[src/rtl/top_level_pkg.sv]
// ============================================================================
// top_level_pkg: shared constants, state encoding, tap table and LFSR step
// Rev 1.0
// ============================================================================
`default_nettype none

package top_level_pkg;

    localparam int MSG_BASE = 64;
    localparam int MSG_LEN  = 64;
    localparam int CHK_LEN  = 9;
    localparam int NUM_PTRN = 9;

    typedef enum logic [2:0] {
        IDLE    = 3'd0,
        SEARCH  = 3'd1,
        DECRYPT = 3'd2,
        PAD     = 3'd3,
        DONE    = 3'd4
    } state_t;

    // Candidate feedback tap patterns, searched in index order
    function automatic logic [6:0] ptrn_tap(input logic [3:0] idx);
        case (idx)
            4'd0:    return 7'h60;
            4'd1:    return 7'h48;
            4'd2:    return 7'h78;
            4'd3:    return 7'h72;
            4'd4:    return 7'h6A;
            4'd5:    return 7'h69;
            4'd6:    return 7'h5C;
            4'd7:    return 7'h7E;
            4'd8:    return 7'h7B;
            default: return 7'h60;
        endcase
    endfunction

    function automatic logic [6:0] lfsr_next(input logic [6:0] s, input logic [6:0] taps);
        return {s[5:0], ^(s & taps)};
    endfunction

endpackage

`default_nettype wire

[src/rtl/top_level_data_mem.sv]
// ============================================================================
// data_mem: 256x8 memory, combinational read, synchronous write, no reset
// Rev 1.0
// ============================================================================
`default_nettype none

module data_mem (
    input  logic       clk,
    input  logic       we_i,
    input  logic [7:0] waddr_i,
    input  logic [7:0] wdata_i,
    input  logic [7:0] raddr_i,
    output logic [7:0] rdata_o
);

    logic [7:0] core [0:255];

    always_ff @(posedge clk) begin
        if (we_i) begin
            core[waddr_i] <= wdata_i;
        end
    end

    assign rdata_o = core[raddr_i];

endmodule

`default_nettype wire

[src/rtl/top_level.sv]
// ============================================================================
// top_level: LFSR message decryption engine (tap search, decrypt, de-pad)
// Rev 1.0
// ============================================================================
`default_nettype none

module top_level
    import top_level_pkg::*;
(
    input  logic clk,
    input  logic init,
    input  logic req,
    output logic ack
);

    state_t     state_q, state_d;
    logic       armed_q, armed_d;
    logic [3:0] k_q,     k_d;
    logic [3:0] j_q,     j_d;
    logic [6:0] cur_q,   cur_d;
    logic [6:0] base_q,  base_d;
    logic [3:0] ptrn_q,  ptrn_d;
    logic [6:0] lfsr_q,  lfsr_d;
    logic [5:0] i_q,     i_d;
    logic [6:0] wptr_q,  wptr_d;
    logic       skip_q,  skip_d;

    logic [7:0] w_rd_addr;
    logic [7:0] w_rd_data;
    logic [6:0] w_rd7;
    logic       w_unused_msb;
    logic       w_we;
    logic [7:0] w_wr_addr;
    logic [7:0] w_wr_data;
    logic [6:0] w_cur;
    logic       w_match;
    logic [6:0] w_plain;
    logic       w_keep;

    data_mem DM (
        .clk     (clk),
        .we_i    (w_we),
        .waddr_i (w_wr_addr),
        .wdata_i (w_wr_data),
        .raddr_i (w_rd_addr),
        .rdata_o (w_rd_data)
    );

    assign {w_unused_msb, w_rd7} = w_rd_data;

    // First step of every candidate starts from the latched preamble byte 0
    assign w_cur   = (j_q == 4'd1) ? base_q : cur_q;
    assign w_match = (lfsr_next(w_cur, ptrn_tap(k_q)) == w_rd7);
    assign w_plain = w_rd7 ^ lfsr_q;
    assign w_keep  = !(skip_q && (w_plain == 7'd0));

    always_ff @(posedge clk) begin
        if (!init) begin
            state_q <= IDLE;
            armed_q <= 1'b0;
            k_q     <= 4'd0;
            j_q     <= 4'd0;
            cur_q   <= 7'd0;
            base_q  <= 7'd0;
            ptrn_q  <= 4'd0;
            lfsr_q  <= 7'd0;
            i_q     <= 6'd0;
            wptr_q  <= 7'd0;
            skip_q  <= 1'b0;
        end else begin
            state_q <= state_d;
            armed_q <= armed_d;
            k_q     <= k_d;
            j_q     <= j_d;
            cur_q   <= cur_d;
            base_q  <= base_d;
            ptrn_q  <= ptrn_d;
            lfsr_q  <= lfsr_d;
            i_q     <= i_d;
            wptr_q  <= wptr_d;
            skip_q  <= skip_d;
        end
    end

    always_comb begin
        state_d = state_q;
        armed_d = armed_q;
        k_d     = k_q;
        j_d     = j_q;
        cur_d   = cur_q;
        base_d  = base_q;
        ptrn_d  = ptrn_q;
        lfsr_d  = lfsr_q;
        i_d     = i_q;
        wptr_d  = wptr_q;
        skip_d  = skip_q;
        case (state_q)
            IDLE: begin
                base_d = w_rd7;
                if (req) begin
                    armed_d = 1'b1;
                end else if (armed_q) begin
                    armed_d = 1'b0;
                    k_d     = 4'd0;
                    j_d     = 4'd1;
                    i_d     = 6'd0;
                    wptr_d  = 7'd0;
                    skip_d  = 1'b1;
                    state_d = SEARCH;
                end
            end
            SEARCH: begin
                if (w_match) begin
                    if (j_q == 4'(CHK_LEN)) begin
                        ptrn_d  = k_q;
                        lfsr_d  = base_q;
                        state_d = DECRYPT;
                    end else begin
                        cur_d = w_rd7;
                        j_d   = j_q + 4'd1;
                    end
                end else if (k_q == 4'(NUM_PTRN - 1)) begin
                    ptrn_d  = 4'd0;
                    lfsr_d  = base_q;
                    state_d = DECRYPT;
                end else begin
                    k_d = k_q + 4'd1;
                    j_d = 4'd1;
                end
            end
            DECRYPT: begin
                lfsr_d = lfsr_next(lfsr_q, ptrn_tap(ptrn_q));
                i_d    = i_q + 6'd1;
                if (w_keep) begin
                    skip_d = 1'b0;
                    wptr_d = wptr_q + 7'd1;
                end
                if (i_q == 6'(MSG_LEN - 1)) begin
                    state_d = PAD;
                end
            end
            PAD: begin
                if (wptr_q == 7'(MSG_LEN)) begin
                    state_d = DONE;
                end else begin
                    wptr_d = wptr_q + 7'd1;
                    if (wptr_q == 7'(MSG_LEN - 1)) begin
                        state_d = DONE;
                    end
                end
            end
            DONE: begin
                if (req) begin
                    armed_d = 1'b1;
                    state_d = IDLE;
                end
            end
            default: state_d = IDLE;
        endcase
    end

    always_comb begin
        ack       = 1'b0;
        w_rd_addr = 8'(MSG_BASE);
        w_we      = 1'b0;
        w_wr_addr = {1'b0, wptr_q};
        w_wr_data = 8'h00;
        case (state_q)
            SEARCH:  w_rd_addr = 8'(MSG_BASE) + {4'b0000, j_q};
            DECRYPT: begin
                w_rd_addr = 8'(MSG_BASE) + {2'b00, i_q};
                w_we      = w_keep;
                w_wr_data = {1'b0, w_plain};
            end
            PAD:     w_we = (wptr_q != 7'(MSG_LEN));
            DONE:    ack  = 1'b1;
            default: ;
        endcase
    end

endmodule

`default_nettype wire

[config.mk]
export PLATFORM = ihp-sg13g2
export DESIGN_NAME = top_level
export DESIGN_NICKNAME = d
export VERILOG_FILES = /design/src/rtl/top_level_pkg.sv /design/src/rtl/top_level_data_mem.sv /design/src/rtl/top_level.sv
export SDC_FILE = /design/constraint.sdc
export NUM_CORES = 1
export LEC_CHECK = 0
export CAP_MARGIN = 10
export CORE_MARGIN = 18
export CORE_UTILIZATION = 25
export CTS_CLUSTER_SIZE = 4
export DETAILED_ROUTE_END_ITERATION = 16
export DONT_BUFFER_PORTS = 1
export PLACE_DENSITY_LB_ADDON = 0.05
export SYNTH_ARGS = -nofsm -noshare
export SYNTH_HDL_FRONTEND = slang
export SYNTH_SLANG_ARGS = --single-unit
[constraint.sdc]
create_clock -name clk -period 3.4 [get_ports clk]
set_input_delay 0.34 -clock clk [delete_from_list [all_inputs] [get_ports clk]]
set_output_delay 0.34 -clock clk [all_outputs]
set_load 0.05 [all_outputs]
[ihp-sg13g2_excerpts/config.mk]
# From ihp-sg13g2/config.mk (excerpt)
# The design's config.mk overrides what is set with ?=.
export DONT_USE_CELLS += \
sg13g2_lgcp_1 \
sg13g2_sighold \
sg13g2_slgcp_1 \
sg13g2_dfrbp_2
export IO_PLACER_V ?= Metal2
export IO_PLACER_H ?= Metal3
export CORE_MARGIN ?= 17.5
export PLACE_DENSITY ?= 0.65
export MIN_ROUTING_LAYER    ?= Metal2
export MAX_ROUTING_LAYER    ?= Metal5
[ihp-sg13g2_excerpts/tech.lef]
# From ihp-sg13g2/lef/sg13g2_tech.lef (excerpt)
LAYER Metal1
  TYPE ROUTING ;
  DIRECTION HORIZONTAL ;
  PITCH 0.42 ;
  WIDTH 0.16 ;
END Metal1
LAYER Metal2
  TYPE ROUTING ;
  DIRECTION VERTICAL ;
  PITCH 0.48 ;
  WIDTH 0.20 ;
END Metal2
LAYER Metal3
  TYPE ROUTING ;
  DIRECTION HORIZONTAL ;
  PITCH 0.42 ;
  WIDTH 0.20 ;
END Metal3
LAYER Metal4
  TYPE ROUTING ;
  DIRECTION VERTICAL ;
  PITCH 0.48 ;
  WIDTH 0.20 ;
END Metal4
LAYER Metal5
  TYPE ROUTING ;
  DIRECTION HORIZONTAL ;
  PITCH 0.42 ;
  WIDTH 0.20 ;
END Metal5
# From ihp-sg13g2/lef/sg13g2_stdcell.lef (excerpt)
SITE CoreSite
  CLASS CORE ;
  SIZE 0.48 BY 3.78 ;
END CoreSite
[ihp-sg13g2_excerpts/setRC.tcl]
# From ihp-sg13g2/setRC.tcl (excerpt)
# kohm/um and pF/um, for estimates until the routed wires are extracted.
set_layer_rc -layer Metal2 -resistance 2.53519E-03 -capacitance 1.69121E-04
set_layer_rc -layer Metal3 -resistance 1.54329E-03 -capacitance 1.82832E-04
set_layer_rc -layer Metal4 -resistance 6.31424E-04 -capacitance 1.66454E-04
set_layer_rc -layer Metal5 -resistance 6.84051E-04 -capacitance 8.57431E-05
set_wire_rc -signal -resistance 2.07259E-03 -capacitance 1.73072E-04
set_wire_rc -clock -resistance 2.48603E-03 -capacitance 1.44812E-04
[ihp-sg13g2_excerpts/cells.lib]
/* An excerpt, not the whole library; the values are those that the flow read. Cells: for some kinds
   of gate, the type with the most total area after synthesis of the first run. Some cells of the
   worst setup path after synthesis of the first run are included. Delay tables are given for some
   arcs of that path, cut to the rows and columns near its slews and loads. Where several tables fit
   an arc's edges, the slowest sets its delay; tables that set no delay on this path are left out.
   Everything else is left out. */
/* ihp-sg13g2/lib/sg13g2_stdcell_typ_1p20V_25C.lib */
library (sg13g2_stdcell_typ_1p20V_25C) {
  delay_model : table_lookup;
  capacitive_load_unit (1,pf);
  leakage_power_unit : "1pW";
  time_unit : "1ns";
  voltage_unit : "1V";
  nom_temperature : 25;
  nom_voltage : 1.2;
  operating_conditions (sg13g2_stdcell_typ_1p20V_25C) {
    process : 1;
    temperature : 25;
    voltage : 1.2;
  }
  lu_table_template (TIMING_DELAY_7x7ds1) {
    variable_1 : input_net_transition;
    variable_2 : total_output_net_capacitance;
  }
  cell (sg13g2_a21o_2) {
    area : 14.5152;
    pin (X) {
      direction : "output";
      function : "((A1*A2)+B1)";
      max_capacitance : 0.6;
      timing () {
        related_pin : "A2";
        timing_sense : positive_unate;
        timing_type : combinational;
        when : "!B1";
        cell_fall (TIMING_DELAY_7x7ds1) {
          index_1 ("0.0186, 0.0966");
          index_2 ("0.001, 0.0468, 0.078");
          values ( \
            "0.125686, 0.20309, 0.240472", \
            "0.157745, 0.235208, 0.272843" \
          );
        }
      }
    }
    pin (A1) {
      direction : "input";
      capacitance : 0.00289873;
    }
    pin (A2) {
      direction : "input";
      capacitance : 0.00289238;
    }
    pin (B1) {
      direction : "input";
      capacitance : 0.00274853;
    }
  }
  cell (sg13g2_buf_4) {
    area : 14.5152;
    pin (X) {
      direction : "output";
      function : "A";
      max_capacitance : 1.2;
      timing () {
        related_pin : "A";
        timing_sense : positive_unate;
        timing_type : combinational;
        cell_fall (TIMING_DELAY_7x7ds1) {
          index_1 ("0.0186, 0.0966, 0.174");
          index_2 ("0.001, 0.0936");
          values ( \
            "0.0624446, 0.126646", \
            "0.0998451, 0.165055", \
            "0.124525, 0.191821" \
          );
        }
      }
    }
    pin (A) {
      direction : "input";
      capacitance : 0.00370215;
    }
  }
  cell (sg13g2_dfrbpq_1) {
    area : 48.9888;
    cell_leakage_power : 510.516;
    pin (Q) {
      direction : "output";
      function : "IQ";
      max_capacitance : 0.3;
      timing () {
        related_pin : "CLK";
        timing_sense : non_unate;
        timing_type : rising_edge;
        cell_fall (TIMING_DELAY_7x7ds1) {
          index_1 ("0.0186, 0.0966, 0.174");
          index_2 ("0.001, 0.0234, 0.039");
          values ( \
            "0.154285, 0.209118, 0.243731", \
            "0.191894, 0.246853, 0.281603", \
            "0.217177, 0.272107, 0.306819" \
          );
        }
      }
    }
    pin (CLK) {
      direction : "input";
      capacitance : 0.00276968;
    }
    pin (D) {
      direction : "input";
      capacitance : 0.00141962;
    }
    pin (RESET_B) {
      direction : "input";
      capacitance : 0.00508666;
    }
    ff (IQ,IQN) {
      clear : "RESET_B'";
      clocked_on : "CLK";
      next_state : "D";
    }
  }
  cell (sg13g2_mux2_1) {
    area : 18.144;
    cell_leakage_power : 246.339;
    pin (X) {
      direction : "output";
      function : "(!S*A0)+(S*A1)";
      max_capacitance : 0.3;
    }
    pin (A0) {
      direction : "input";
      capacitance : 0.00278055;
    }
    pin (A1) {
      direction : "input";
      capacitance : 0.00288461;
    }
    pin (S) {
      direction : "input";
      capacitance : 0.00505031;
    }
  }
  cell (sg13g2_mux4_1) {
    area : 38.1024;
    pin (X) {
      direction : "output";
      function : "(A0*(!S0*!S1))+(A1*(S0*!S1))+(A2*(!S0*S1))+(A3*(S0*S1))";
      max_capacitance : 0.3;
      timing () {
        related_pin : "S0";
        timing_sense : negative_unate;
        timing_type : combinational;
        when : "(A2 * !A3 * S1)";
        cell_fall (TIMING_DELAY_7x7ds1) {
          index_1 ("0.0186, 0.0966, 0.174");
          index_2 ("0.001, 0.0234, 0.039");
          values ( \
            "0.194835, 0.275779, 0.316005", \
            "0.234428, 0.315231, 0.355565", \
            "0.259685, 0.3404, 0.380296" \
          );
        }
      }
    }
    pin (A0) {
      direction : "input";
      capacitance : 0.0027824;
    }
    pin (A1) {
      direction : "input";
      capacitance : 0.00275974;
    }
    pin (A2) {
      direction : "input";
      capacitance : 0.00278105;
    }
    pin (A3) {
      direction : "input";
      capacitance : 0.00284281;
    }
    pin (S0) {
      direction : "input";
      capacitance : 0.00824878;
    }
    pin (S1) {
      direction : "input";
      capacitance : 0.00501805;
    }
  }
  cell (sg13g2_nand2_1) {
    area : 7.2576;
    cell_leakage_power : 81.2456;
    pin (Y) {
      direction : "output";
      function : "!(A*B)";
      max_capacitance : 0.3;
    }
    pin (A) {
      direction : "input";
      capacitance : 0.00288593;
    }
    pin (B) {
      direction : "input";
      capacitance : 0.00297812;
    }
  }
  cell (sg13g2_nor4_1) {
    area : 10.8864;
    pin (Y) {
      direction : "output";
      function : "!(A+B+C+D)";
      max_capacitance : 0.3;
      timing () {
        related_pin : "D";
        timing_sense : negative_unate;
        timing_type : combinational;
        cell_fall (TIMING_DELAY_7x7ds1) {
          index_1 ("0.0966, 0.174");
          index_2 ("0.001, 0.0234");
          values ( \
            "0.0511428, 0.123533", \
            "0.0647452, 0.158773" \
          );
        }
      }
    }
    pin (A) {
      direction : "input";
      capacitance : 0.00298675;
    }
    pin (B) {
      direction : "input";
      capacitance : 0.003003;
    }
    pin (C) {
      direction : "input";
      capacitance : 0.00297233;
    }
    pin (D) {
      direction : "input";
      capacitance : 0.00283259;
    }
  }
  cell (sg13g2_xor2_1) {
    area : 14.5152;
    pin (X) {
      direction : "output";
      function : "(A^B)";
      max_capacitance : 0.3;
      timing () {
        related_pin : "B";
        timing_sense : non_unate;
        timing_type : combinational;
        cell_rise (TIMING_DELAY_7x7ds1) {
          index_1 ("0.0186, 0.0966");
          index_2 ("0.001, 0.0234");
          values ( \
            "0.0503842, 0.183117", \
            "0.0767082, 0.215298" \
          );
        }
      }
    }
    pin (A) {
      direction : "input";
      capacitance : 0.00574527;
    }
    pin (B) {
      direction : "input";
      capacitance : 0.00513561;
    }
  }
}
# After elaboration in Yosys (flattened, before gate mapping)
# Memory sizes are Yosys's and may differ from the RTL's. A register that Yosys moved wholly into a read port is not among the register bits.
# Cells that the tools add are included.
[totals]
mem_bits_ro = 192
ram_bits = 1792
word_cells = 127
regBits = 51
mem_count = 3
inputBits = 3
out_inout_bits = 1
latchBits = 0
[memory_table]
columns = ["memory", "words", "word_bits", "rd", "rd_ports_with_merged_regs", "wr", "line_no", "source"]
rows = [
  ["DM.core", 256, 7, 1, 0, 1, "top_level_data_mem.sv:16", "logic [7:0] core [0:255];"],
  ["(no name shown)", 16, 6, 1, 1, 0, "top_level_pkg.sv:24", "case (idx)"],
  ["(no name shown)", 16, 6, 1, 1, 0, "top_level_pkg.sv:24", ""],
]
[classes]
shifts = 0
n_reduce_logical = 22
bitwise = 4
n_mul = 0
muxes = 55
n_addsub = 6
div_mod_pow = 0
n_eq_ne = 26
n_lt_le_gt_ge = 0
[ops]
columns = ["op", "n"]
rows = [
  ["two-way mux 7 bit", 10],
  ["two-way mux 4 bit", 16],
  ["two-way mux 3 bit", 9],
  ["case mux 7 bit (3 select lines)", 1],
  ["!= test 2 bit (second input constant)", 8],
  ["case mux 4 bit (2 select lines)", 2],
  ["case mux 8 bit (2 select lines)", 1],
  ["!= test 3 bit (second input constant)", 5],
  ["case mux 3 bit (5 select lines)", 1],
  ["AND reduction 5 bit", 3],
  ["AND 7 bit", 2],
  ["case mux 7 bit (2 select lines)", 1],
  ["XOR reduction 7 bit", 2],
  ["two-way mux 6 bit", 2],
  ["case mux 6 bit (2 select lines)", 1],
  ["AND reduction 3 bit", 4],
  ["nonzero test 2 bit", 5],
  ["adder 4 x 1 -> 4 bit (second input constant)", 2],
  ["adder 7 x 4 -> 8 bit (first input constant)", 1],
  ["adder 7 x 6 -> 8 bit (first input constant)", 1],
  ["equality test 4 bit (second input constant)", 2],
  ["two-way mux 1 bit", 8],
  ["adder 7 x 1 -> 7 bit (second input constant)", 1],
  ["equality test 7 x 6 -> 1 bit (second input constant)", 1],
  ["21 further kinds", 24],
]

# Depth between registers and ports, before layout
# Gate-level depths: netlist of the first run.
# An unclocked memory read counts as a cell.
[logic_depth]
ltp_word = 10
ltp_mapped = 24
ltp_nobuf = 14

# Modules after synthesis
# From an unflattened synthesis of the first run, not the netlist that was laid out.
[unflattened]
cells_unflattened = 6859
area_unflattened_um2 = 186528.9
[modules_own_cells]
columns = ["mod", "n_inst", "seq_area_each_um2", "cells_per_inst", "area_each_um2"]
rows = [
  ["data_mem", 1, 100329.1, 6308, 178649.6],
  ["top_level", 1, 3086.3, 551, 7879.4],
]

# Worst setup path before layout of the first run
# Ideal clock, no wire load.
[synth_timing]
kind = "reg2reg"
from = "reg state_q[0]"
to = "mem DM.core[79][0] (netlist bit)"
setup_ns = 0.122
required_ns = 3.278
path_stages_with_launch = 24
arrival_time_ns = 2.542
path_buffers = 9
period_less_slack_ns = 2.665
slack_ns = 0.735
cell_sequence = "dfrbpq_1 buf_8 nand3b_1 buf_4 a21o_1 buf_4 buf_16 buf_16 mux4_1 a22oi_1 nand4_1 and2_1 mux2_1 xor2_1 nor4_1 a21o_2 buf_8 and2_1 buf_4 nor4_2 buf_8 and2_1 buf_8 mux2_1"
[synth_between]
elab_chain_len = 10
elab_cells_between_ends = 13
classes_between = "eq/ne: 3; mux: 5; bitwise: 1; reduce/logical: 3; memory: 1"
[synth_rtl]
columns = ["item", "line_no", "source"]
rows = [
  ["start, declared", "top_level.sv:16", "state_t state_q, state_d;"],
  ["start signal, assigned", "top_level.sv:71", "state_q <= state_d;"],
  ["equality test 3 x 2 -> 1 bit or equality test 3 x 1 -> 1 bit (tied branches)", "top_level.sv:168", "case (state_q)"],
  ["case mux 8 bit (2 select lines)", "top_level.sv:168", ""],
  ["memory read (256 x 7 bit)", "--", ""],
  ["XOR 7 bit", "top_level.sv:54", "assign w_plain = w_rd7 ^ lfsr_q;"],
  ["logical NOT 7 bit", "top_level.sv:55", "assign w_keep = !(skip_q && (w_plain == 7'd0));"],
  ["logical AND 1 bit", "top_level.sv:55", ""],
  ["logical NOT 1 bit", "top_level.sv:55", ""],
  ["case mux 1 bit (2 select lines)", "top_level.sv:168", ""],
  ["two-way mux 1 bit", "top_level_data_mem.sv:19", "if (we_i) begin"],
  ["two-way mux 1 bit (implied by the code)", "top_level_data_mem.sv:20", "core[waddr_i] <= wdata_i;"],
  ["end, declared", "top_level_data_mem.sv:16", ""],
]
# Several ways; a longest one is shown, not always the timed one.

# Final worst setup path of the first run
[layout_timing]
from = "reg state_q[0]"
to = "mem DM.core[88][1] (netlist bit)"
# Same word-level chain as after synthesis.

# Cells and area after synthesis of the first run, for the excerpt's cell types
[synth_cell_usage]
columns = ["lib_cell", "n", "area_um2"]
rows = [
  ["dfrbpq_1", 511, 25033.3],
  ["mux2_1", 538, 9761.5],
  ["mux4_1", 71, 2705.3],
  ["nand2_1", 149, 1081.4],
  ["buf_4", 67, 972.5],
  ["xor2_1", 13, 188.7],
  ["nor4_1", 9, 98.0],
  ["a21o_2", 1, 14.5],
  ["other types (32)", 816, 8364.8],
  ["total", 2175, 48219.9],
]

# Slew, load and delay along the worst setup path after synthesis of the first run
# Ideal clock, no wire load.
[synth_launch]
kind = "reg2reg"
launch_clk_at_ns = 0.0000
[synth_arcs]
columns = ["lib_cell", "pins", "edge_in_out", "input_slew_ns", "load_pF", "cell_delay_ns"]
rows = [
  ["dfrbpq_1", "CLK->Q", "rise->fall", 0.0000, 0.0106, 0.1688],
  ["buf_8", "A->X", "fall->fall", 0.0421, 0.0293, 0.0842],
  ["nand3b_1", "B->Y", "fall->rise", 0.0273, 0.0039, 0.0407],
  ["buf_4", "A->X", "rise->rise", 0.0381, 0.0151, 0.0929],
  ["a21o_1", "A2->X", "rise->rise", 0.0333, 0.0039, 0.1000],
  ["buf_4", "A->X", "rise->rise", 0.0320, 0.0434, 0.1127],
  ["buf_16", "A->X", "rise->rise", 0.0597, 0.1111, 0.0978],
  ["buf_16", "A->X", "rise->rise", 0.0428, 0.0830, 0.0840],
  ["mux4_1", "S0->X", "rise->fall", 0.0354, 0.0030, 0.2107],
  ["a22oi_1", "A2->Y", "fall->rise", 0.0387, 0.0031, 0.0816],
  ["nand4_1", "D->Y", "rise->fall", 0.0692, 0.0025, 0.1116],
  ["and2_1", "B->X", "fall->fall", 0.0736, 0.0078, 0.1042],
  ["mux2_1", "A0->X", "fall->fall", 0.0362, 0.0108, 0.1368],
  ["xor2_1", "B->X", "fall->rise", 0.0573, 0.0084, 0.1085],
  ["nor4_1", "D->Y", "rise->fall", 0.0998, 0.0029, 0.0578],
  ["a21o_2", "A2->X", "fall->fall", 0.0451, 0.0084, 0.1491],
  ["buf_8", "A->X", "fall->fall", 0.0393, 0.0196, 0.0795],
  ["and2_1", "B->X", "fall->fall", 0.0237, 0.0036, 0.0702],
  ["buf_4", "A->X", "fall->fall", 0.0252, 0.0141, 0.0747],
  ["nor4_2", "D->Y", "fall->rise", 0.0262, 0.0087, 0.1114],
  ["buf_8", "A->X", "rise->rise", 0.1363, 0.0549, 0.1280],
  ["and2_1", "B->X", "rise->rise", 0.0451, 0.0087, 0.1051],
  ["buf_8", "A->X", "rise->rise", 0.0528, 0.0357, 0.0861],
  ["mux2_1", "S->X", "rise->fall", 0.0326, 0.0014, 0.1458],
]
[synth_path_end]
arrival_time_ns = 2.5424
required_ns = 3.2777
slack_ns = 0.7354

==> results of run 1 <==
## cell type report
type	count	area, sq um	share of cell area (%)
flip-flops and latches	511	25000	39.6
repair buffers	474	6310	9.99
multi-input cells	1363	19900	31.5
clock inverters	1	5.44	0.00861
tie cells	511	3710	5.87
clock buffers	177	8030	12.7
inverters	37	201	0.319
## Yosys cell counts (all sizes together)
master,count,area [sq um]
a21o,16,205
a21oi,52,521
a221oi,20,290
a22oi,37,401
and2,43,390
and3,8,102
and4,3,43.5
buf,263,3210
dfrbpq,511,25000
inv,37,201
mux2,538,9760
mux4,71,2710
nand2,159,1190
nand2b,30,299
nand3,74,671
nand3b,14,178
nand4,37,403
nor2,75,581
nor2b,25,234
nor3,40,443
nor4,11,142
o21ai,58,526
or2,11,99.8
or3,6,76.2
or4,1,14.5
tiehi,1,7.26
xnor2,21,305
xor2,13,189
## power by group
part	total, mW	internal [mW]	switching, mW
Clock	10.3	7.55	2.75
Sequential	8.23	8.21	0.0172
Combinational	0.417	0.171	0.246
Total	19.0	15.9	3.01
## kinds of logic after synthesis
kind of cell	Yosys count	share of synthesized area (%)
AOI/OAI and AO/OA	183	4.03
xor gates and xnor gates	34	1.02
buffers and inverters	300	7.07
DFF	511	51.9
muxes	609	25.9
other	1	0.0151
and+or+nand+nor	537	10.1
## flip-flops by register name, summed over array words and instances, names as in the netlist, named ones only
name	count
wptr_q	7
base_q	7
cur_q	7
state_q	3
armed_q	1
skip_q	1
DM.core	448
k_q	4
j_q	4
i_q	6
ptrn_q	4
lfsr_q	7
## through the flow
stage	std cells	util, %	setup slack (ns)
final	3074	33.2	0.00983
after global routing	3074	33.2	-0.245
after CTS	3054	32.9	-0.0471
after detailed placement	2850	28.5	-0.421
after global placement	2850	28.5	-0.529
after floorplan	2685	-	0.735
## per-layer routing
| layer | global-route usage (%) | vias up | wire (um) |
|---|---|---|---|
| Metal2 | 17.5 | 8692 | 67300 |
| Metal1 | - | 9490 | - |
| Metal4 | 0.0404 | 2 | 2090 |
| Metal3 | 13.1 | 273 | 62400 |
| Metal5 | 0 | - | 2 |
## worst min-delay path by stage
stage               slack, ns       end  startpoint
finish                   0.18    k_q[1]        init
detailed placement       0.30  cur_q[1]    cur_q[1]
global route             0.11    k_q[1]        init
floorplan                0.28    skip_q      skip_q
global placement         0.29  cur_q[3]    cur_q[3]
CTS                      0.12    k_q[1]        init
## repair_timing
| item | 4_1_cts | 5_1_grt |
|---|---|---|
| resized for setup | 35 | 47 |
| pin swaps | 19 | 32 |
| setup buffers | 25 | 19 |
| endpoints found under the hold margin | 15 | 0 |
| setup endpoints to repair | 490 | 483 |
| hold buffers | 4 | 0 |
## worst min-delay path, delay by kind of cell
kind	cells	cell delay [ns]
compound gates	1	0.08
simple gates	2	0.12
==> flow_metrics.env, run 1 <==
export IMPL_path_clk_slew_ns=0.02
export IMPL_cp_depth=21
export IMPL_worstMarginPinSlew_ns=0.604
export IMPL_ir_drop_mv=11.6
export IMPL_wl_per_cell_um=42.9
export IMPL_grt_antenna_before_repair=0
export IMPL_rrSetupSlack_ns=0.01
export IMPL_r2r_cells=21
export IMPL_gp_congestion=0.463
export IMPL_hold_violations=0
export IMPL_cpLargestDelayFamily="buffers and inverters"
export IMPL_max_cap_violations=0
export IMPL_final_common_cell="mux2_1"
export IMPL_cts_tree="built"
export IMPL_endpoint_kind="register"
export IMPL_die_y_um=475
export IMPL_reg2reg_to="DM.core[88][1]"
export IMPL_total_power_mw=19.0
export IMPL_wirelength_mm=132
export IMPL_num_nets_final=3078
export IMPL_min_path_cells=3
export IMPL_ys_seq_elements=511
export IMPL_finalCritPeriodShare_pct=99.7
export IMPL_crit_path_top_delay_cell="nand4_1"
export IMPL_cp_arrival_ns=3.67
export IMPL_layout_drive_gt1_share_pct=16.9
export IMPL_ys_warn_count=129
export IMPL_violations="max-fanout violations"
export IMPL_grt_pass1_vias=19932
export IMPL_required_ns=3.68
export IMPL_synth_seq_area_share_pct=51.9
export IMPL_vias=18457
export IMPL_avgSynthCellArea_sq_um=22.2
export IMPL_ant_nets=0
export IMPL_ios=4
export IMPL_cts_root_buffer="buf_16"
export IMPL_clkSinkCount=511
export IMPL_path_buf_inv=8
export IMPL_period_needed_ns=3.39
export IMPL_hold_ws_ns=0.183
export IMPL_max_freq_ghz=0.295
export IMPL_cts_buffers=177
export IMPL_r2r_start="state_q[0]"
export IMPL_stdcell_area_sq_um=63200
export IMPL_hold_class="in -> reg"
export IMPL_die_width_um=475
export IMPL_drt_iter0_drc=826
export IMPL_nFillCells=12001
export IMPL_p_per_area_nw_per_um2=300
export IMPL_clk_latency_ns=0.41
export IMPL_dpl_hpwl_mm=102
export IMPL_ctsLongestPathBuffers=4
export IMPL_layout_common_cells="mux2_1, tiehi, dfrbpq_1, buf_1, buf_16"
export IMPL_dpl_cell_area_sq_um=54300
export IMPL_firstDrtPassIters=5
export IMPL_power_leakage_nw=8470
export IMPL_drc=0
export IMPL_path_cells="buf_8, buf_1, nor2_2, nand2_1, nor2_1, buf_2, a22oi_1, buf_2, nand4_1, buf_4, o21ai_1, a22oi_1, buf_4, xor2_1, nor4_2, a21o_2, a21oi_2, buf_8, nand4_1, buf_8, mux2_1"
export IMPL_syn_inst=2175
export IMPL_num_antenna_cells=0
export IMPL_cp_endpoint="DM.core[88][1]"
export IMPL_cpPeakStageDelay_ns=0.34
export IMPL_syn_to_final_growth_pct=31.1
export IMPL_globalRouteTotalUtil_pct=7.55
export IMPL_via_per_inst=6.00
export IMPL_grt_overflow=0
export IMPL_setup_viol=0
export IMPL_h_tree_depth=5
export IMPL_synth_cell_types=40
export IMPL_die_area_sq_um=226000
export IMPL_start_kind="register"
export IMPL_start_util_pct=25.3
export IMPL_coreArea_sq_um=191000
export IMPL_numPortBuffers=0
export IMPL_report_final_slew_viol_count=0
export IMPL_cpMostUsedCell="buf_8"
export IMPL_grt_pass1_wl_mm=182
export IMPL_path_class="reg -> reg"
export IMPL_drv_fanout=1
export IMPL_crit_fanout=7
export IMPL_rows=115
export IMPL_startpoint="state_q[0]"
export IMPL_finClkSkew_ns=0.0138
export IMPL_tapCellCount=0
export IMPL_tns_ns=0
export IMPL_max_slew_margin_rel_pct=75.9
export IMPL_rsz0062_at_grt="true"
export IMPL_netlist_area_sq_um=48200
export IMPL_grt_max_degree=17
export IMPL_status="finished with violations"
Note: power is estimated with default switching activity, not from simulation.
==> run 2, diff against run 1 <==
Settings changed: ABC_AREA set to 1.
==> flow_metrics.env, run 2 <==
export IMPL_status="finished with violations"
export IMPL_violations="max-fanout violations"
export IMPL_finalCritPeriodShare_pct=95.2
export IMPL_worstMarginPinSlew_ns=0.914
export IMPL_wirelength_mm=135
export IMPL_grt_pass1_wl_mm=193
export IMPL_start_util_pct=25.1
export IMPL_endpoint_kind="register"
export IMPL_die_area_sq_um=234000
export IMPL_clkSinkCount=511
export IMPL_grt_antenna_before_repair=1
export IMPL_firstDrtPassIters=5
export IMPL_avgSynthCellArea_sq_um=16.1
export IMPL_cpMostUsedCell="nand3_1"
export IMPL_cts_root_buffer="buf_16"
export IMPL_tns_ns=0
export IMPL_yosys_top_cells_count="nand2_1, dfrbpq_1, o21ai_1, nand3_1, nand2b_1"
export IMPL_num_nets_final=4193
export IMPL_dp_cells=3925
export IMPL_path_class="reg -> reg"
export IMPL_grt_overflow=0
export IMPL_cts_buffers=177
export IMPL_p_per_area_nw_per_um2=315
export IMPL_synth_seq_area_share_pct=49.9
export IMPL_ios=4
export IMPL_cpPeakStageDelay_ns=0.26
export IMPL_cts_tree="built"
export IMPL_crit_path_top_delay_cell="nand3_1"
export IMPL_yosysTopAreaCell="dfrbpq_1"
export IMPL_setup_viol=0
export IMPL_regMostFlops="DM.core"
export IMPL_max_cap_violations=0
export IMPL_die_width_um=484
export IMPL_required_ns=3.67
export IMPL_yosysMostFrequentCell="nand2_1"
export IMPL_layout_drive_gt1_share_pct=20.1
export IMPL_largest_reg_flops=448
export IMPL_total_power_mw=20.8
export IMPL_cp_arrival_ns=3.50
export IMPL_ctsLongestPathBuffers=4
export IMPL_synth_cell_types=34
export IMPL_rsz0062_at_grt="true"
export IMPL_die_y_um=484
export IMPL_instances_no_fill=4189
export IMPL_synth_ff_type="dfrbpq_1"
export IMPL_grt_pass1_vias=24592
export IMPL_crit_fanout=8
export IMPL_ant_nets=0
export IMPL_period_needed_ns=3.24
export IMPL_drt_iter0_drc=932
export IMPL_h_tree_depth=5
export IMPL_wl_per_cell_um=32.2
export IMPL_syn_inst=3120
export IMPL_report_final_slew_viol_count=0
export IMPL_netlist_area_sq_um=50200
export IMPL_synthTopCellsByArea="dfrbpq_1, o21ai_1, nand3_1"
export IMPL_coreArea_sq_um=200000
export IMPL_tapCellCount=0
export IMPL_syn_to_final_growth_pct=31.8
export IMPL_start_kind="register"
export IMPL_max_slew_margin_rel_pct=63.6
export IMPL_layout_common_cells="tiehi, dfrbpq_1, o21ai_1, nand3_1, nand2_1"
export IMPL_dpl_hpwl_mm=102
export IMPL_gp_congestion=0.461
export IMPL_hold_ws_ns=0.112
export IMPL_via_per_inst=5.60
export IMPL_num_antenna_cells=0
export IMPL_clk_latency_ns=0.41
export IMPL_finClkSkew_ns=0.0117
export IMPL_grt_max_degree=17
export IMPL_vias=23467
export IMPL_max_freq_ghz=0.309
export IMPL_ir_drop_mv=12.4
export IMPL_ys_warn_count=129
export IMPL_drc=0
export IMPL_ys_seq_elements=511
export IMPL_path_clk_slew_ns=0.02
export IMPL_globalRouteTotalUtil_pct=7.37
export IMPL_numPortBuffers=0
export IMPL_drv_fanout=1
export IMPL_power_leakage_nw=8760
export IMPL_synth_top_area_share_pct=49.9
export IMPL_rows=118
export IMPL_hold_class="in -> reg"
export IMPL_hold_violations=0
export IMPL_final_common_cell="tiehi"
-- run 2: critical path: cells and delay by family, from the launching register on --
kind	cells	cell delay [ns]
buffers and inverters	10	0.93
DFF	1	0.21
and+or+nand+nor	19	1.82
AOI/OAI and AO/OA	1	0.11
-- run 2: repair_timing --
action                                  CTS  global route
hold buffers                              4             1
setup buffers                             4            79
gates resized for setup                   5           270
pin swaps                                 2            75
hold endpoints to repair                 15             4
endpoints found under the setup margin  232           494
-- run 2: path summary, 6_finish.rpt --
| check | start | end | slack [ns] | cells past startpoint |
|---|---|---|---|---|
| worst min-delay path | init | ptrn_q[1] | 0.11 | 3 |
| worst max-delay path | state_q[0] | register | 0.16 | 30 |
| worst min register to register | DM.core[97][0] | DM.core[97][0] | 0.28 | 2 |
| worst max register to register | state_q[0] | register | 0.16 | 30 |
-- run 2: layer usage --
metal | routed length (um) | global-route usage, % | vias to the layer above
Metal5 | 3 | 0 | -
Metal4 | 1090 | 0 | 2
Metal3 | 64700 | 13.1 | 195
Metal2 | 69300 | 16.7 | 10820
Metal1 | - | - | 12450
-- run 2: power by group --
group | internal [mW] | switching, mW
combinational | 0.711 | 1.27
clock | 7.55 | 2.78
sequential | 8.41 | 0.0855
-- run 2: cell families after synthesis --
family	after synthesis	synth area share, %
buffers and inverters	376	10.1
AND/OR/NAND/NOR	1647	29.1
flip-flops	511	49.9
other	1	0.0145
XOR/XNOR	22	0.636
AO/OA/AOI/OAI	563	10.2
-- run 2: stage by stage --
step	instance area, sq um	util (%)	setup slack (ns)
after global routing	66100	33.1	-0.142
final	66100	33.1	0.163
after detailed placement	55700	27.9	-0.0564
after floorplan	53900	-	0.997
after CTS	63900	32.0	0.00477
after global placement	55700	27.9	-0.0475
-- run 2: cell type report --
class / count / area, sq um
tie cells: 511 / 3710
flip-flops and latches: 511 / 25000
repair buffers: 667 / 8430
clock inverters: 1 / 5.44
clock buffers: 177 / 8030
multi-input cells: 2232 / 20400
fillers: 13105 / 133000
inverters: 90 / 572
==> run 3, diff against run 2 <==
Settings changed: PLACE_DENSITY_LB_ADDON 0.05 to not set, SKIP_LAST_GASP set to 1.
==> flow_metrics.env, run 3 (same netlist as run 2, synthesis figures left out) <==
export IMPL_status="finished with violations"
export IMPL_violations="max-fanout violations"
export IMPL_top_usage_layer="Metal2"
export IMPL_firstDrtPassIters=6
export IMPL_ctsLongestPathBuffers=4
export IMPL_vias=23481
export IMPL_num_nets_final=3953
export IMPL_report_final_slew_viol_count=0
export IMPL_grt_max_degree=37
export IMPL_rrSetupSlack_ns=0.14
export IMPL_power_leakage_nw=9010
export IMPL_grt_util_metal2_pct=14.2
export IMPL_clk_latency_ns=0.39
export IMPL_drt_iter0_drc=1362
export IMPL_path_buf_inv=9
export IMPL_p_comb_share_pct=8.3
export IMPL_hold_class="in -> reg"
export IMPL_crit_path_top_delay_cell="nand3_1"
export IMPL_hold_violations=0
export IMPL_stdcell_area_sq_um=61300
export IMPL_period_needed_ns=3.26
export IMPL_max_freq_ghz=0.307
export IMPL_finalCritPeriodShare_pct=95.9
export IMPL_die_y_um=484
export IMPL_numPortBuffers=0
export IMPL_seqPwrFrac_pct=41.6
export IMPL_grt_pass1_wl_mm=164
export IMPL_via_per_inst=5.95
export IMPL_max_slew_margin_rel_pct=73.4
export IMPL_endpoint_kind="register"
export IMPL_globalRouteTotalUtil_pct=5.93
export IMPL_p_per_area_nw_per_um2=332
export IMPL_layout_drive_gt1_share_pct=15.1
export IMPL_dpl_hpwl_mm=81.4
export IMPL_cts_buffers=177
export IMPL_die_area_sq_um=234000
export IMPL_dp_cells=3746
export IMPL_path_clk_slew_ns=0.02
export IMPL_cp_arrival_ns=3.53
export IMPL_crit_fanout=8
export IMPL_cpMostUsedCell="nand3_1"
export IMPL_start_kind="register"
export IMPL_layout_common_cells="nand2_1, tiehi, dfrbpq_1, o21ai_1, nand3_1"
export IMPL_ant_nets=0
export IMPL_tapCellCount=0
export IMPL_drv_fanout=1
export IMPL_utilization_pct=30.7
export IMPL_num_antenna_cells=0
export IMPL_path_class="reg -> reg"
export IMPL_p_int_mw=16.5
export IMPL_final_common_cell="nand2_1"
export IMPL_drc=0
export IMPL_metal3_usage_pct=9.75
export IMPL_max_cap_violations=0
export IMPL_grt_overflow=0
export IMPL_cpPeakStageDelay_ns=0.24
export IMPL_ios=4
export IMPL_total_power_mw=20.4
export IMPL_syn_to_final_growth_pct=22.2
export IMPL_cts_tree="built"
export IMPL_die_width_um=484
export IMPL_ir_drop_mv=8.45
export IMPL_metal4_usage_pct=0.152
export IMPL_p_clk_share_pct=50.1
export IMPL_wirelength_mm=109
export IMPL_worstMarginPinSlew_ns=0.666
export IMPL_grt_antenna_before_repair=0
export IMPL_cpLargestDelayFamily="simple AND/OR/NAND/NOR gates"
export IMPL_required_ns=3.67
export IMPL_largest_reg_flops=448
export IMPL_instances_no_fill=3949
export IMPL_start_util_pct=25.1
export IMPL_coreArea_sq_um=200000
export IMPL_rsz0062_at_grt="true"
export IMPL_clkSinkCount=511
export IMPL_swShare_pct=19.1
export IMPL_gp_congestion=0.478
export IMPL_h_tree_depth=5
export IMPL_regMostFlops="DM.core"
export IMPL_rows=118
export IMPL_finClkSkew_ns=0.0101
export IMPL_dpl_cell_area_sq_um=53000
export IMPL_postCtsHoldBufs=0
export IMPL_grt_pass1_vias=23327
export IMPL_power_switching_mw=3.89
export IMPL_setup_viol=0
export IMPL_wl_per_cell_um=27.7
export IMPL_cts_root_buffer="buf_16"
[run 3: final cells by class]
| type | count | area (sq um) |
|---|---|---|
| inverter | 90 | 544 |
| clock inverter | 1 | 5.44 |
| fill | 13090 | 138000 |
| sequential | 511 | 25000 |
| clock buffer | 177 | 8030 |
| timing repair buffer | 427 | 3950 |
| multi-input combinational | 2232 | 20100 |
| tie | 511 | 3710 |
[run 3: final timing paths]
kind,from,endpoint,cells after the start
setup / recovery,state_q[0],register,30
hold / removal,init,lfsr_q[5],2
setup reg to reg,state_q[0],register,30
hold reg to reg,DM.core[93][1],DM.core[93][1],2
[run 3: metrics by stage]
stage	setup slack (ns)	TNS (ns)	hold slack, ns
after floorplan	0.997	0	0.264
after global placement	0.0845	0	0.275
after detailed placement	0.0149	0	0.278
after CTS	0.0491	0	0.0675
after global routing	-0.0745	-0.871	0.0559
final	0.139	0	0.0568
[run 3: what timing repair did]
item	4_1_cts	5_1_grt
endpoints found under the setup margin	2	403
setup buffers	1	24
resized for setup	0	32
pin swaps	0	11
[run 3: layer usage]
layer   vias to the layer above  wire, um
Metal5                        -        93
Metal4                       14      4290
Metal3                      619     49100
Metal2                    10885     56000
Metal1                    11963         -
[run 3: power groups by stage]
stage,logic (mW),registers [mW],clock network [mW]
final,1.69,8.49,10.2
after detailed placement,1.57,8.54,0
after global placement,1.55,8.54,0
after CTS,1.59,8.49,10.2
after floorplan,1.27,8.50,0
after global routing,1.87,8.50,10.5
